==> src/rtl/log_dumper_pkg.sv <==
// Shared types and constants for the switch-activity log dumper.
// LOG_DUMP_FOOTER_EN adds the FOOTER state to the state enum.
package log_dumper_pkg;

   localparam int DATA_WIDTH = 32;

   typedef struct packed {
      logic [DATA_WIDTH-3:0] ts;
      logic                  sw1;
      logic                  sw0;
   } log_file_t;

   typedef enum logic [3:0] {
      ST_IDLE,
      ST_POP,
      ST_LATCH,
      ST_TS_HEX,
      ST_SPACE,
      ST_SW1,
      ST_SW0,
      ST_CR,
`ifdef LOG_DUMP_FOOTER_EN
      ST_LF,
      ST_FOOTER
`else
      ST_LF
`endif
   } dump_state_t;

   localparam logic [7:0] ASCII_SP   = 8'h20;
   localparam logic [7:0] ASCII_CR   = 8'h0D;
   localparam logic [7:0] ASCII_LF   = 8'h0A;
   localparam logic [7:0] ASCII_HASH = 8'h23;
   localparam logic [7:0] ASCII_0    = 8'h30;
   localparam logic [7:0] ASCII_A    = 8'h41;

   // States in which a byte is presented on the UART side
   function automatic logic is_emit(dump_state_t s);
      logic e;
      e = (s == ST_TS_HEX) || (s == ST_SPACE) || (s == ST_SW1) ||
          (s == ST_SW0) || (s == ST_CR) || (s == ST_LF);
`ifdef LOG_DUMP_FOOTER_EN
      e = e || (s == ST_FOOTER);
`endif
      return e;
   endfunction

endpackage

==> src/rtl/log_dumper_hex_ascii.sv <==
// Nibble to uppercase ASCII hex character.
// Shared by the timestamp and footer digit paths.
module hex_ascii
   import log_dumper_pkg::*;
(
   input  logic [3:0] nibble,
   output logic [7:0] ascii
);

   always_comb begin
      if (nibble < 4'd10) begin
         ascii = ASCII_0 + {4'h0, nibble};
      end else begin
         ascii = ASCII_A + ({4'h0, nibble} - 8'd10);
      end
   end

endmodule

==> src/rtl/log_dumper.sv <==
// Pops log records from the FIFO and prints them as ASCII lines to the UART.
// Define LOG_DUMP_FOOTER_EN to append a "#NNNN" record-count footer per session.
module log_dumper #(
   parameter int DATA_WIDTH = log_dumper_pkg::DATA_WIDTH,
   parameter int TS_DIGITS  = (DATA_WIDTH - 2 + 3) / 4
) (
   input  logic                  clk,
   input  logic                  rst_n,
   input  logic                  dump_en,
   input  logic                  fifo_empty,
   input  logic [DATA_WIDTH-1:0] fifo_rd_data,
   output logic                  fifo_rd,
   output logic [7:0]            tx_data,
   output logic                  tx_valid,
   input  logic                  tx_ready,
   output logic                  busy
);
   import log_dumper_pkg::*;

   localparam int TSW = TS_DIGITS * 4;
   localparam int IW  = (TS_DIGITS > 1) ? $clog2(TS_DIGITS) : 1;

   dump_state_t           state_q, state_d;
   logic [IW-1:0]         dig_q, dig_d;
   logic [DATA_WIDTH-1:0] rec_q, rec_d;
   logic                  fifo_rd_q, fifo_rd_d;
   logic                  tx_valid_q, tx_valid_d;
   logic [7:0]            tx_data_q, tx_data_d;
   logic                  busy_q, busy_d;

   logic                  xfer;
   logic                  more;
   logic [TSW-1:0]        ts_pad;
   logic [3:0]            nib;
   logic [7:0]            hex_chr;
   logic [7:0]            byte_nxt;

`ifdef LOG_DUMP_FOOTER_EN
   logic [15:0]           cnt_q, cnt_d;
   logic [2:0]            ft_q, ft_d;
   logic                  en_q, en_d;
   logic                  done_q, done_d;
   logic                  footer_go;
`endif

   assign xfer = tx_valid_q && tx_ready;
   assign more = dump_en && !fifo_empty;

`ifdef LOG_DUMP_FOOTER_EN
   assign footer_go = dump_en && fifo_empty && !done_q;

   always_comb begin
      en_d   = dump_en;
      cnt_d  = cnt_q;
      done_d = done_q;
      if (dump_en && !en_q) begin
         cnt_d = 16'h0000;
      end else if (state_q == ST_LF && xfer && cnt_q != 16'hFFFF) begin
         cnt_d = cnt_q + 16'd1;
      end
      // A session ends when dump_en drops; that re-arms the footer
      if (!dump_en) begin
         done_d = 1'b0;
      end else if (state_q == ST_FOOTER && xfer && ft_q == 3'd6) begin
         done_d = 1'b1;
      end
   end
`endif

   always_comb begin
      state_d = state_q;
      dig_d   = dig_q;
      rec_d   = rec_q;
`ifdef LOG_DUMP_FOOTER_EN
      ft_d    = ft_q;
`endif
      case (state_q)
         ST_IDLE: begin
            if (more) begin
               state_d = ST_POP;
            end
`ifdef LOG_DUMP_FOOTER_EN
            else if (footer_go) begin
               state_d = ST_FOOTER;
               ft_d    = 3'd0;
            end
`endif
         end
         ST_POP: begin
            state_d = ST_LATCH;
         end
         ST_LATCH: begin
            rec_d   = fifo_rd_data;
            dig_d   = '0;
            state_d = ST_TS_HEX;
         end
         ST_TS_HEX: begin
            if (xfer) begin
               if (dig_q == IW'(TS_DIGITS - 1)) begin
                  state_d = ST_SPACE;
               end else begin
                  dig_d = dig_q + IW'(1);
               end
            end
         end
         ST_SPACE: if (xfer) state_d = ST_SW1;
         ST_SW1:   if (xfer) state_d = ST_SW0;
         ST_SW0:   if (xfer) state_d = ST_CR;
         ST_CR:    if (xfer) state_d = ST_LF;
         ST_LF: begin
            if (xfer) begin
               if (more) begin
                  state_d = ST_POP;
               end
`ifdef LOG_DUMP_FOOTER_EN
               else if (footer_go) begin
                  state_d = ST_FOOTER;
                  ft_d    = 3'd0;
               end
`endif
               else begin
                  state_d = ST_IDLE;
               end
            end
         end
`ifdef LOG_DUMP_FOOTER_EN
         ST_FOOTER: begin
            if (xfer) begin
               if (ft_q == 3'd6) begin
                  state_d = ST_IDLE;
               end else begin
                  ft_d = ft_q + 3'd1;
               end
            end
         end
`endif
         default: state_d = ST_IDLE;
      endcase
   end

   // Byte for the next cycle is built from next-state values so outputs stay registered
   always_comb begin
      ts_pad = TSW'(rec_d[DATA_WIDTH-1:2]);
      nib    = 4'(ts_pad >> (4 * (TS_DIGITS - 1 - int'(dig_d))));
`ifdef LOG_DUMP_FOOTER_EN
      if (state_d == ST_FOOTER) begin
         case (ft_d)
            3'd1:    nib = cnt_q[15:12];
            3'd2:    nib = cnt_q[11:8];
            3'd3:    nib = cnt_q[7:4];
            default: nib = cnt_q[3:0];
         endcase
      end
`endif
   end

   hex_ascii u_hex (
      .nibble (nib),
      .ascii  (hex_chr)
   );

   always_comb begin
      byte_nxt = 8'h00;
      case (state_d)
         ST_TS_HEX: byte_nxt = hex_chr;
         ST_SPACE:  byte_nxt = ASCII_SP;
         ST_SW1:    byte_nxt = ASCII_0 | {7'd0, rec_d[1]};
         ST_SW0:    byte_nxt = ASCII_0 | {7'd0, rec_d[0]};
         ST_CR:     byte_nxt = ASCII_CR;
         ST_LF:     byte_nxt = ASCII_LF;
`ifdef LOG_DUMP_FOOTER_EN
         ST_FOOTER: begin
            case (ft_d)
               3'd0:    byte_nxt = ASCII_HASH;
               3'd5:    byte_nxt = ASCII_CR;
               3'd6:    byte_nxt = ASCII_LF;
               default: byte_nxt = hex_chr;
            endcase
         end
`endif
         default:   byte_nxt = 8'h00;
      endcase
   end

   always_comb begin
      fifo_rd_d  = (state_d == ST_POP);
      busy_d     = (state_d != ST_IDLE);
      tx_valid_d = is_emit(state_d);
      if (tx_valid_q && !tx_ready) begin
         tx_data_d = tx_data_q;
      end else begin
         tx_data_d = byte_nxt;
      end
   end

   always_ff @(posedge clk or negedge rst_n) begin
      if (!rst_n) begin
         state_q    <= ST_IDLE;
         dig_q      <= '0;
         rec_q      <= '0;
         fifo_rd_q  <= 1'b0;
         tx_valid_q <= 1'b0;
         tx_data_q  <= 8'h00;
         busy_q     <= 1'b0;
      end else begin
         state_q    <= state_d;
         dig_q      <= dig_d;
         rec_q      <= rec_d;
         fifo_rd_q  <= fifo_rd_d;
         tx_valid_q <= tx_valid_d;
         tx_data_q  <= tx_data_d;
         busy_q     <= busy_d;
      end
   end

`ifdef LOG_DUMP_FOOTER_EN
   always_ff @(posedge clk or negedge rst_n) begin
      if (!rst_n) begin
         cnt_q  <= 16'h0000;
         ft_q   <= 3'd0;
         en_q   <= 1'b0;
         done_q <= 1'b0;
      end else begin
         cnt_q  <= cnt_d;
         ft_q   <= ft_d;
         en_q   <= en_d;
         done_q <= done_d;
      end
   end
`endif

   assign fifo_rd  = fifo_rd_q;
   assign tx_valid = tx_valid_q;
   assign tx_data  = tx_data_q;
   assign busy     = busy_q;

endmodule

==> config.mk <==
export PLATFORM = asap7
export DESIGN_NAME = log_dumper
export DESIGN_NICKNAME = d
export VERILOG_FILES = /design/src/rtl/log_dumper_pkg.sv /design/src/rtl/log_dumper_hex_ascii.sv /design/src/rtl/log_dumper.sv
export SDC_FILE = /design/constraint.sdc
export NUM_CORES = 1
export LEC_CHECK = 0
export ABC_AREA = 1
export ABC_CLOCK_PERIOD_IN_PS = 280
export BUFFER_PORTS_ARGS = -buffer_cell BUFx2_ASAP7_75t_R
export CORE_ASPECT_RATIO = 1.2
export CORE_MARGIN = 2
export CORE_UTILIZATION = 53
export CORNER = BC
export CTS_CLUSTER_SIZE = 40
export DETAILED_ROUTE_END_ITERATION = 16
export PLACE_DENSITY = 0.83
export SYNTH_ARGS = -nofsm -noshare
export SYNTH_HDL_FRONTEND = slang
export SYNTH_SLANG_ARGS = --single-unit
==> constraint.sdc <==
# times in ps, capacitances in fF
create_clock -name clk -period 280 [get_ports clk]
set_input_delay 56 -clock clk [delete_from_list [all_inputs] [get_ports clk]]
set_output_delay 56 -clock clk [all_outputs]
set_load 5 [all_outputs]
==> results.toml, run 1 <==
[outcome]
status = "completed"

[finish]
final_cell_count_no_fill = 598
final_common_cell = "INVx1"
layout_common_cells = "79 x INVx1, 59 x NAND2x1, 52 x OAI21x1, 52 x BUFx2, 51 x NOR2x1"
area_growth_pct = 21.48
nets = 556
antenna_cells = 0
drive_gt1_share_pct = 23.46
fin_area_um2 = 61.43
fillers = 506

[cts]
postCtsHoldBufs = 0
cts_tree = "built"
cts_root_buf = "BUFx2"
cts_buffer_depth = 2
htree_levels = 2
cts_made_buffers = 5
cts_sinks = 49
path_clk_slew_ps = 33
clkLatencyLatePin_ps = 43

[worst_hold_path]
min_from = "fifo_rd_data[1]"
hp-class = "in -> reg"
min_to = "rec_q[1]"
hold_depth = 2

[timing]
finalSetupViolations = 0
max_slew.worst_pin.slew_ps = 167.5
period_share_pct = 98.73
rsz0062_at_grt = "yes"
final_hold_viol_count = 0
maxSlewHeadroom_pct = 47.65
final_max_slew_viol_count = 0
timing.fmax_mhz = 3618
finClkSkew_ps = 4.384
finalCriticalPeriod_ps = 276.4
tns_ps = 0

[synth]
seq_area_frac_synth_pct = 36.74
yosysUniqueCellTypes = 30
synthCells = 401
synth_comb_area_leader = "simple AND/OR/NAND/NOR gates"
synth-adder-area-share_pct = 0
synth_simple_gate_area_share_pct = 30.80
synth_compound_area_share_pct = 19.98
syn-mean-instance-area_um2 = 0.1261
netlist_area_um2 = 50.56
ys_seq_elements = 49
synth_xor_area_share_pct = 0.9516
yosysWarnings = 1

[die]
start_util_pct = 54.22
chipHeight_um = 14.70
ios = 48
die_area_um2 = 189.9
die_w_um = 12.92
core_um2 = 93.25
rows = 39

[power_and_ir_drop]
leakage_nw = 31.82
power_density_mw_per_mm2 = 35650
ir_drop_mv = 8.583

[drt]
drcViolationCount = 0
vias = 3458
wl_um = 993
via_per_inst = 5.783
drt_first_iter_violations = 83
wl_m2_um = 321
dr_wl_m3_um = 543
dr.pass1.iters = 3
dr_wl_m4_um = 81
drtAntennaViolNets = 0
routedWlPerCell_um = 1.661

[critical_path]
worstSetupEndpointType = "flip-flop"
crit_path_start_kind = "flip-flop"
slowest_delay_ps = 54
rr_startpoint = "state_q[2]"
r2r-end = "tx_data[1]"
critPathSlowestCell = "DFFASRHQNx1"
cp_data_arrival_time_ps = 305
path_cells = "NAND2x2 -> NOR2x2 -> BUFx3 -> NOR2x1 -> INVx1 -> OAI21x1 -> BUFx6f -> OAI21x1 -> AOI21x1 -> INVx1 -> NAND2x1 -> XOR2x2 -> NAND2x1 -> AOI21x1"
path_class = "reg -> reg"
r2r_cells = 14
r2r_setup_slack_ps = 4
crit_required_ps = 309
worst-path-max-fanout = 9

[placement]
dp_cells = 574
placed_cell_area_um2 = 58.61
place.gp.congestion = 0.5664
dp_hpwl_um = 749.3
portBuffers = 46

[global_route]
grt_max_degree = 50
grt_pass1_vias = 3203
grt_pass1_wl_mm = 1.534
grt_overflow_total = 0
grt_use_total_pct = 6.192

[job]
drv_cap = 0
==> how the worst max path moves through the flow <==
stage	startpoint	endpoint	slack [ps]
2_1_floorplan	tx_valid	tx_data[1]	6
3_3_place_gp	state_q[3]	tx_data[4]	10
3_5_place_dp	state_q[3]	tx_data[4]	4
4_1_cts	state_q[2]	tx_data[4]	0.6
5_1_grt	state_q[3]	tx_data[4]	-2
6_report	state_q[2]	tx_data[1]	4
==> registers in the layout (all words and copies together), names as in the netlist <==
register	cells
rec_q	32
tx_data	7
state_q	4
dig_q	3
busy	1
fifo_rd	1
tx_valid	1
==> critical path, delay by kind of cell (launching register included) <==
| kind | cells | cell delay [ps] |
|---|---|---|
| buffers and inverters | 4 | 55 |
| flip-flops | 1 | 54 |
| XOR/XNOR | 1 | 30 |
| AND/OR/NAND/NOR | 5 | 72 |
| AO/OA/AOI/OAI | 4 | 43 |
==> routing by layer <==
metal | vias to the layer above | global-route usage, % | part of all wire, %
M2 | 1841 | 12.35 | 32
M4 | 31 | 1.667 | 8.2
M1 | 1406 | - | -
M6 | 0 | 0 | 0
M3 | 180 | 13.61 | 55
M5 | 0 | 2.387 | 4.6
M7 | - | 0 | 0
==> final cells by class <==
type                            instances  area, um^2  area share (%)
Clock buffer                            7      0.6124          0.9969
Timing Repair Buffer                   82       7.363           11.99
Tap cell                               78       2.274           3.703
Multi-Input combinational cell        246       26.54           43.20
Tie cell                               50       2.187           3.560
Clock inverter                          1     0.07290          0.1187
Sequential cell                        49       18.57           30.24
Inverter                               85       3.805           6.195
==> timing repair <==
item                                   4_1_cts  5_1_grt
endpoints found under the hold margin        0        0
setup endpoints to repair                    2        6
pin swaps                                    0       16
setup buffers                                1       11
gates resized for setup                      0       13
cloned                                       0        4
==> cell usage after synthesis (all sizes together) <==
master / instances / area share [%]
OA21: 5 / 1.0
TIELO: 1 / 0.087
AOI22: 1 / 0.29
AND2: 10 / 1.8
INV: 85 / 7.5
AND3: 1 / 0.17
AND4: 1 / 0.20
NOR2: 53 / 9.4
NAND3: 20 / 6.3
XOR2: 2 / 0.63
OR4: 2 / 0.40
XNOR2: 1 / 0.32
TIEHI: 1 / 0.087
OAI21: 52 / 12
AOI21: 22 / 5.1
AND5: 1 / 0.23
NAND2: 63 / 11
NOR3: 3 / 0.95
AO32: 1 / 0.23
AO21: 8 / 1.4
DFFASRHQN: 49 / 37
BUF: 19 / 3.9
==> per-stage QoR <==
step	power, W	worst slack (ps)	hold slack (ps)	utilization (%)
global route	0.002277	-2.298	20.30	65.87
global placement	0.001915	10.13	38.32	62.85
CTS	0.002070	0.5938	22.20	63.68
detailed placement	0.001936	4.408	39.78	62.85
floorplan	0.001759	5.736	36.99	-
finish	0.002190	3.568	22.88	65.87
==> kinds of logic after synthesis <==
| logic type | count (synthesis) |
|---|---|
| simple gates | 154 |
| buf+inv | 104 |
| flops | 49 |
| xor+xnor | 3 |
| compound gates | 89 |
| other cells | 2 |
==> where the power goes <==
| group | internal [W] | total (W) | switching, W |
|---|---|---|---|
| clock | 0.0000471 | 0.000133 | 0.0000855 |
| sequential | 0.000446 | 0.000519 | 0.0000730 |
| combinational | 0.000588 | 0.00154 | 0.000951 |
| total | 0.00108 | 0.00219 | 0.00111 |
(Power assumes the default switching activity.)
==> run 2: changes to the inputs <==
--- a/config.mk
+++ b/config.mk
@@ -8,7 +8,6 @@
 export ABC_AREA = 1
 export ABC_CLOCK_PERIOD_IN_PS = 280
 export BUFFER_PORTS_ARGS = -buffer_cell BUFx2_ASAP7_75t_R
-export CORE_ASPECT_RATIO = 1.2
 export CORE_MARGIN = 2
 export CORE_UTILIZATION = 53
 export CORNER = BC
==> run 2 against run 1 <==
Net effect: critical path depth unchanged; clock power decreased by 4%; hold slack improved by 1.2 ps; die area decreased by 0.17%; via count decreased by 0.43%; critical path type unchanged; critical endpoint unchanged.
==> results.toml, run 2 (synthesized netlist as in run 1, its figures left out) <==
[finish]
layout_common_cells = "79 x INVx1, 58 x NAND2x1, 52 x OAI21x1"
antenna_cells = 0
area_growth_pct = 18.83
fillers = 527
largest_register = "rec_q"
fin_area_um2 = 60.08
largest_register_ffs = 32
final_common_cell = "INVx1"
nets = 548
drive_gt1_share_pct = 21.76

[critical_path]
cpMostUsedCell = "AOI21x1"
crit_path_start_kind = "flip-flop"
path_cells = "BUFx3 -> AND2x4 -> NAND2x2 -> NOR2x1 -> AOI21x1 -> BUFx6f -> NOR2x1 -> OAI21x1 -> AOI21x1 -> INVx1 -> NAND2x2 -> XOR2x2 -> NAND2x1 -> AOI21x1"
worstSetupEndpointType = "flip-flop"
slowest_delay_ps = 54
r2r_cells = 14
crit_required_ps = 307
r2r_setup_slack_ps = 7
rr_startpoint = "state_q[3]"
critPathSlowestCell = "DFFASRHQNx1"
r2r-end = "tx_data[1]"
cp_data_arrival_time_ps = 300
worst-path-max-fanout = 8
path_class = "reg -> reg"

[timing]
setup_slack_ps = 7.110
final_max_slew_viol_count = 0
period_share_pct = 97.46
maxSlewHeadroom_pct = 46.99
timing.fmax_mhz = 3664
finClkSkew_ps = 5.014
max_slew.worst_pin.slew_ps = 169.6
final_hold_viol_count = 0
finalSetupViolations = 0
rsz0062_at_grt = "yes"
finalCriticalPeriod_ps = 272.9

[worst_hold_path]
hold_depth = 3
hp-class = "in -> reg"
min_to = "rec_q[14]"
min_from = "fifo_rd_data[14]"

[cts]
cts_made_buffers = 5
cts_sinks = 49
path_clk_slew_ps = 32
cts_tree = "built"
clkLatencyLatePin_ps = 42
cts_root_buf = "BUFx2"
htree_levels = 2
cts_buffer_depth = 2

[die]
ios = 48
rows = 35
start_util_pct = 55.35
die_area_um2 = 189.5
chipHeight_um = 13.77
die_w_um = 13.77
core_um2 = 91.34

[placement]
portBuffers = 46
dp_hpwl_um = 727.7
place.gp.congestion = 0.5622
placed_cell_area_um2 = 58.15
dp_slack_ps = 3.043

[power_and_ir_drop]
ir_drop_mv = 12.79
total_power_w = 0.002115
power_density_mw_per_mm2 = 35210
leakage_nw = 30.98

[drt]
drtAntennaViolNets = 0
vias = 3443
dr.pass1.iters = 4
wl_um = 933
drcViolationCount = 0
drt_first_iter_violations = 82
via_per_inst = 5.936
routedWlPerCell_um = 1.609

[global_route]
grt_overflow_total = 0
grt_use_total_pct = 6.080
grt_pass1_wl_mm = 1.562
grt_pass1_vias = 3246
grt_max_degree = 50

[job]
drv_cap = 0

[outcome]
status = "completed"
==> run 2: layer usage <==
| layer | vias to the layer above | wire length, um | GRT usage [%] |
|---|---|---|---|
| M1 | 1389 | - | - |
| M2 | 1833 | 357 | 14.52 |
| M3 | 190 | 460 | 11.88 |
| M4 | 31 | 84 | 1.640 |
| M5 | 0 | 31 | 1.573 |
| M6 | 0 | 0 | 0 |
| M7 | - | 0 | 0 |
==> run 2: what timing repair did <==
action / 4_1_cts / 5_1_grt
setup buffers: 2 / 7
endpoints found under the setup margin: 3 / 6
gates resized for setup: 1 / 9
gates cloned: 1 / 0
hold buffers: 0 / 0
pin swaps: 0 / 10
==> run 2: how the worst max path moves through the flow <==
stage	cells after the start	slack [ps]	start	end
after floorplan	14	6	tx_valid	tx_data[1]
after global placement	15	4	state_q[1]	tx_data[1]
after detailed placement	12	3	state_q[1]	tx_data[1]
after CTS	14	0.5	state_q[3]	tx_data[4]
after global routing	14	-2	state_q[3]	tx_data[1]
final	14	7	state_q[3]	tx_data[1]
==> run 2: power by group <==
group          switching [W]  leakage (nW)  total, W  internal, W
registers          0.0000721          5.77  0.000518     0.000446
logic               0.000925          24.8   0.00147     0.000544
clock network      0.0000795         0.446  0.000128    0.0000486
total                0.00108          31.0   0.00212      0.00104
==> run 2: through the flow <==
| stage | util [%] | instances | hold slack (ps) | setup TNS, ps |
|---|---|---|---|---|
| 2_1_floorplan | - | 449 | 36.99 | 0 |
| 3_3_place_gp | 63.66 | 564 | 39.47 | 0 |
| 3_5_place_dp | 63.66 | 564 | 38.64 | 0 |
| 4_1_cts | 64.66 | 573 | 22.29 | 0 |
| 5_1_grt | 65.78 | 580 | 22.00 | -4.152 |
| 6_report | 65.78 | 580 | 24.06 | 0 |
==> run 2: cell type report <==
type,count,area (um^2),area share (%)
multi-input combinational,246,26.33,43.82
sequential,49,18.57,30.91
timing repair buffer,74,6.532,10.87
inverter,85,3.820,6.358
tie,50,2.187,3.640
tap,70,2.041,3.397
clock buffer,6,0.5978,0.9949
==> run 2: critical path: cells and delay by family, from the launching register on <==
| family | cells | cell delay [ps] |
|---|---|---|
| simple gates | 6 | 65 |
| buf+inv | 3 | 57 |
| compound gates | 4 | 50 |
| flops | 1 | 54 |
| xor+xnor | 1 | 27 |
==> run 3: changes to the inputs <==
==> constraint.sdc (replaced) <==
# times in ps, capacitances in fF
create_clock -name clk -period 280 [get_ports clk]
set_input_delay 28 -clock clk [delete_from_list [all_inputs] [get_ports clk]]
set_output_delay 28 -clock clk [all_outputs]
set_load 5 [all_outputs]
==> run 3 against run 2 <==
Net effect: final area rose by 2.3%; non-clock buffer count rose by 17; hold slack got worse by 22 ps; global-route usage barely moved; clock skew rose by 0.27 ps; final cell count rose by 3.3%; fmax fell by 0.31%; via count rose by 5.7%; combinational power barely moved; sequential power fell by 0.8%; sequential share of layout area fell by 0.70 points.
==> results.toml, run 3 (synthesized netlist as in run 1, its figures left out) <==
[timing]
final_hold_viol_count = 0
final_max_slew_viol_count = 0
timing.fmax_mhz = 3653
period_share_pct = 97.76
finalSetupViolations = 0
hold_ws_ps = 2.534
rsz0062_at_grt = "yes"
finalCriticalPeriod_ps = 273.7
maxSlewHeadroom_pct = 38.85
finClkSkew_ps = 5.285
max_slew.worst_pin.slew_ps = 195.7

[cts]
htree_levels = 2
path_clk_slew_ps = 31
clkLatencyLatePin_ps = 43
cts_root_buf = "BUFx2"
cts_buffer_depth = 2
cts_made_buffers = 5
cts_sinks = 49
cts_tree = "built"

[critical_path]
cpMostUsedCell = "OAI21x1"
rr_startpoint = "state_q[2]"
critPathSlowestCell = "DFFASRHQNx1"
crit_path_start_kind = "flip-flop"
path_cells = "BUFx3 -> NAND3x1 -> BUFx6f -> OAI21x1 -> AND2x4 -> INVx2 -> OAI21x1 -> NOR2x1 -> INVx1 -> NAND2x1 -> OAI21x1 -> NOR2x1 -> NAND2x1 -> AOI21x1"
crit_required_ps = 308
worst-path-max-fanout = 20
crit_start = "state_q[2]"
slowest_delay_ps = 54
worstSetupEndpointType = "flip-flop"
path_class = "reg -> reg"
cp_data_arrival_time_ps = 302
r2r_cells = 14

[power_and_ir_drop]
power_density_mw_per_mm2 = 35200
ir_drop_mv = 10.93
leakage_nw = 31.98
p_seq_share_pct = 23.8
p_switching_w = 0.001094
switching_share_pct = 50.57
clkPwrFrac_pct = 7.5
power.internal_w = 0.001070
combPwrFrac_pct = 68.7

[die]
start_util_pct = 55.35
die_w_um = 13.77
rows = 35
ios = 48
chipHeight_um = 13.77
core_um2 = 91.34
die_area_um2 = 189.5

[drt]
drtAntennaViolNets = 0
routedWlPerCell_um = 1.636
wl_um = 980
drcViolationCount = 0
dr.pass1.iters = 2
vias = 3640
drt_first_iter_violations = 77
via_per_inst = 6.077

[finish]
layout_common_cells = "79 x INVx1, 65 x BUFx2, 58 x NAND2x1"
final_common_cell = "INVx1"
largest_register = "rec_q"
antenna_cells = 0
fillers = 493
drive_gt1_share_pct = 24.57
area_growth_pct = 21.57
largest_register_ffs = 32
final_cell_count_no_fill = 599
nets = 565

[job]
drv_cap = 0

[global_route]
grt_pass1_wl_mm = 1.576
grt_use_total_pct = 6.101
grt_max_degree = 50
grt_pass1_vias = 3427
grt_overflow_total = 0

[placement]
dp_hpwl_um = 739.9
dp_cells = 566
place.gp.congestion = 0.5768
portBuffers = 46

[worst_hold_path]
hp-class = "in -> async"

[outcome]
status = "completed"
## run 3: cell count changes in the layout (fill, tap and decap cells not counted)
cell and change:
INVx3 -1, INVx2 +1, BUFx4f -1, BUFx3 +7, BUFx2 +14, BUFx10 -1, BUFx12 +1, BUFx6f -1
## run 3: through the flow
step | total power [W] | setup TNS, ps | instance area [um^2] | util (%) | worst slack (ps)
after floorplan | 0.001759 | 0 | 52.66 | - | 5.736
after CTS | 0.002098 | 0 | 59.98 | 65.67 | 1.557
final | 0.002164 | 0 | 61.47 | 67.29 | 6.273
after detailed placement | 0.001934 | 0 | 58.20 | 63.72 | 8.182
after global routing | 0.002246 | -1.364 | 61.47 | 67.29 | -1.073
after global placement | 0.001917 | 0 | 58.20 | 63.72 | 10.72
## run 3: path summary, 6_finish.rpt
check / slack (ps) / end
setup / recovery: 6 / tx_data[1]
hold / removal: 3 / busy
setup reg to reg: 6 / tx_data[1]
hold reg to reg: 39 / tx_data[5]
max in group asynchronous: 222 / dig_q[2]
min in group clk: 6 / rec_q[14]
## run 3: cell type report
cell class | instances | area (um^2) | area share (%)
Clock buffer | 8 | 0.9040 | 1.471
Sequential cell | 49 | 18.57 | 30.22
Tie cell | 50 | 2.187 | 3.558
Timing Repair Buffer | 91 | 7.625 | 12.41
Inverter | 85 | 3.805 | 6.191
Tap cell | 70 | 2.041 | 3.321
Multi-Input combinational cell | 246 | 26.33 | 42.84
## run 3: timing repair
action,in CTS,in global routing
setup buffers,0,9
hold endpoints to repair,12,1
endpoints found under the setup margin,0,6
hold buffers,12,1
gates resized for setup,0,11
## run 3: layer usage
layer  vias to the layer above  part of all wire, %  routed length, um  global-route usage, %
M1                        1425                    -                  -                      -
M2                        1975                   38                376                  13.96
M3                         210                   50                486                  12.52
M4                          30                  9.0                 88                  1.558
M5                           0                  3.0                 29                  1.552
M6                           0                    0                  0                      0
M7                           -                    0                  0                      0
## run 3: power groups by stage
| stage | clock, W | sequential, W | combinational, W |
|---|---|---|---|
| detailed placement | 0 | 0.000532 | 0.00140 |
| finish | 0.000162 | 0.000514 | 0.00149 |
| global placement | 0 | 0.000530 | 0.00139 |
| floorplan | 0 | 0.000511 | 0.00125 |
| global route | 0.000169 | 0.000520 | 0.00156 |
| CTS | 0.000163 | 0.000523 | 0.00141 |
## run 3: worst max-delay path, delay by kind of cell (launching register included)
kind                   cells  cell delay, ps
AND/OR/NAND/NOR            6              83
buffers and inverters      4              67
flip-flops                 1              54
AO/OA/AOI/OAI              4              42
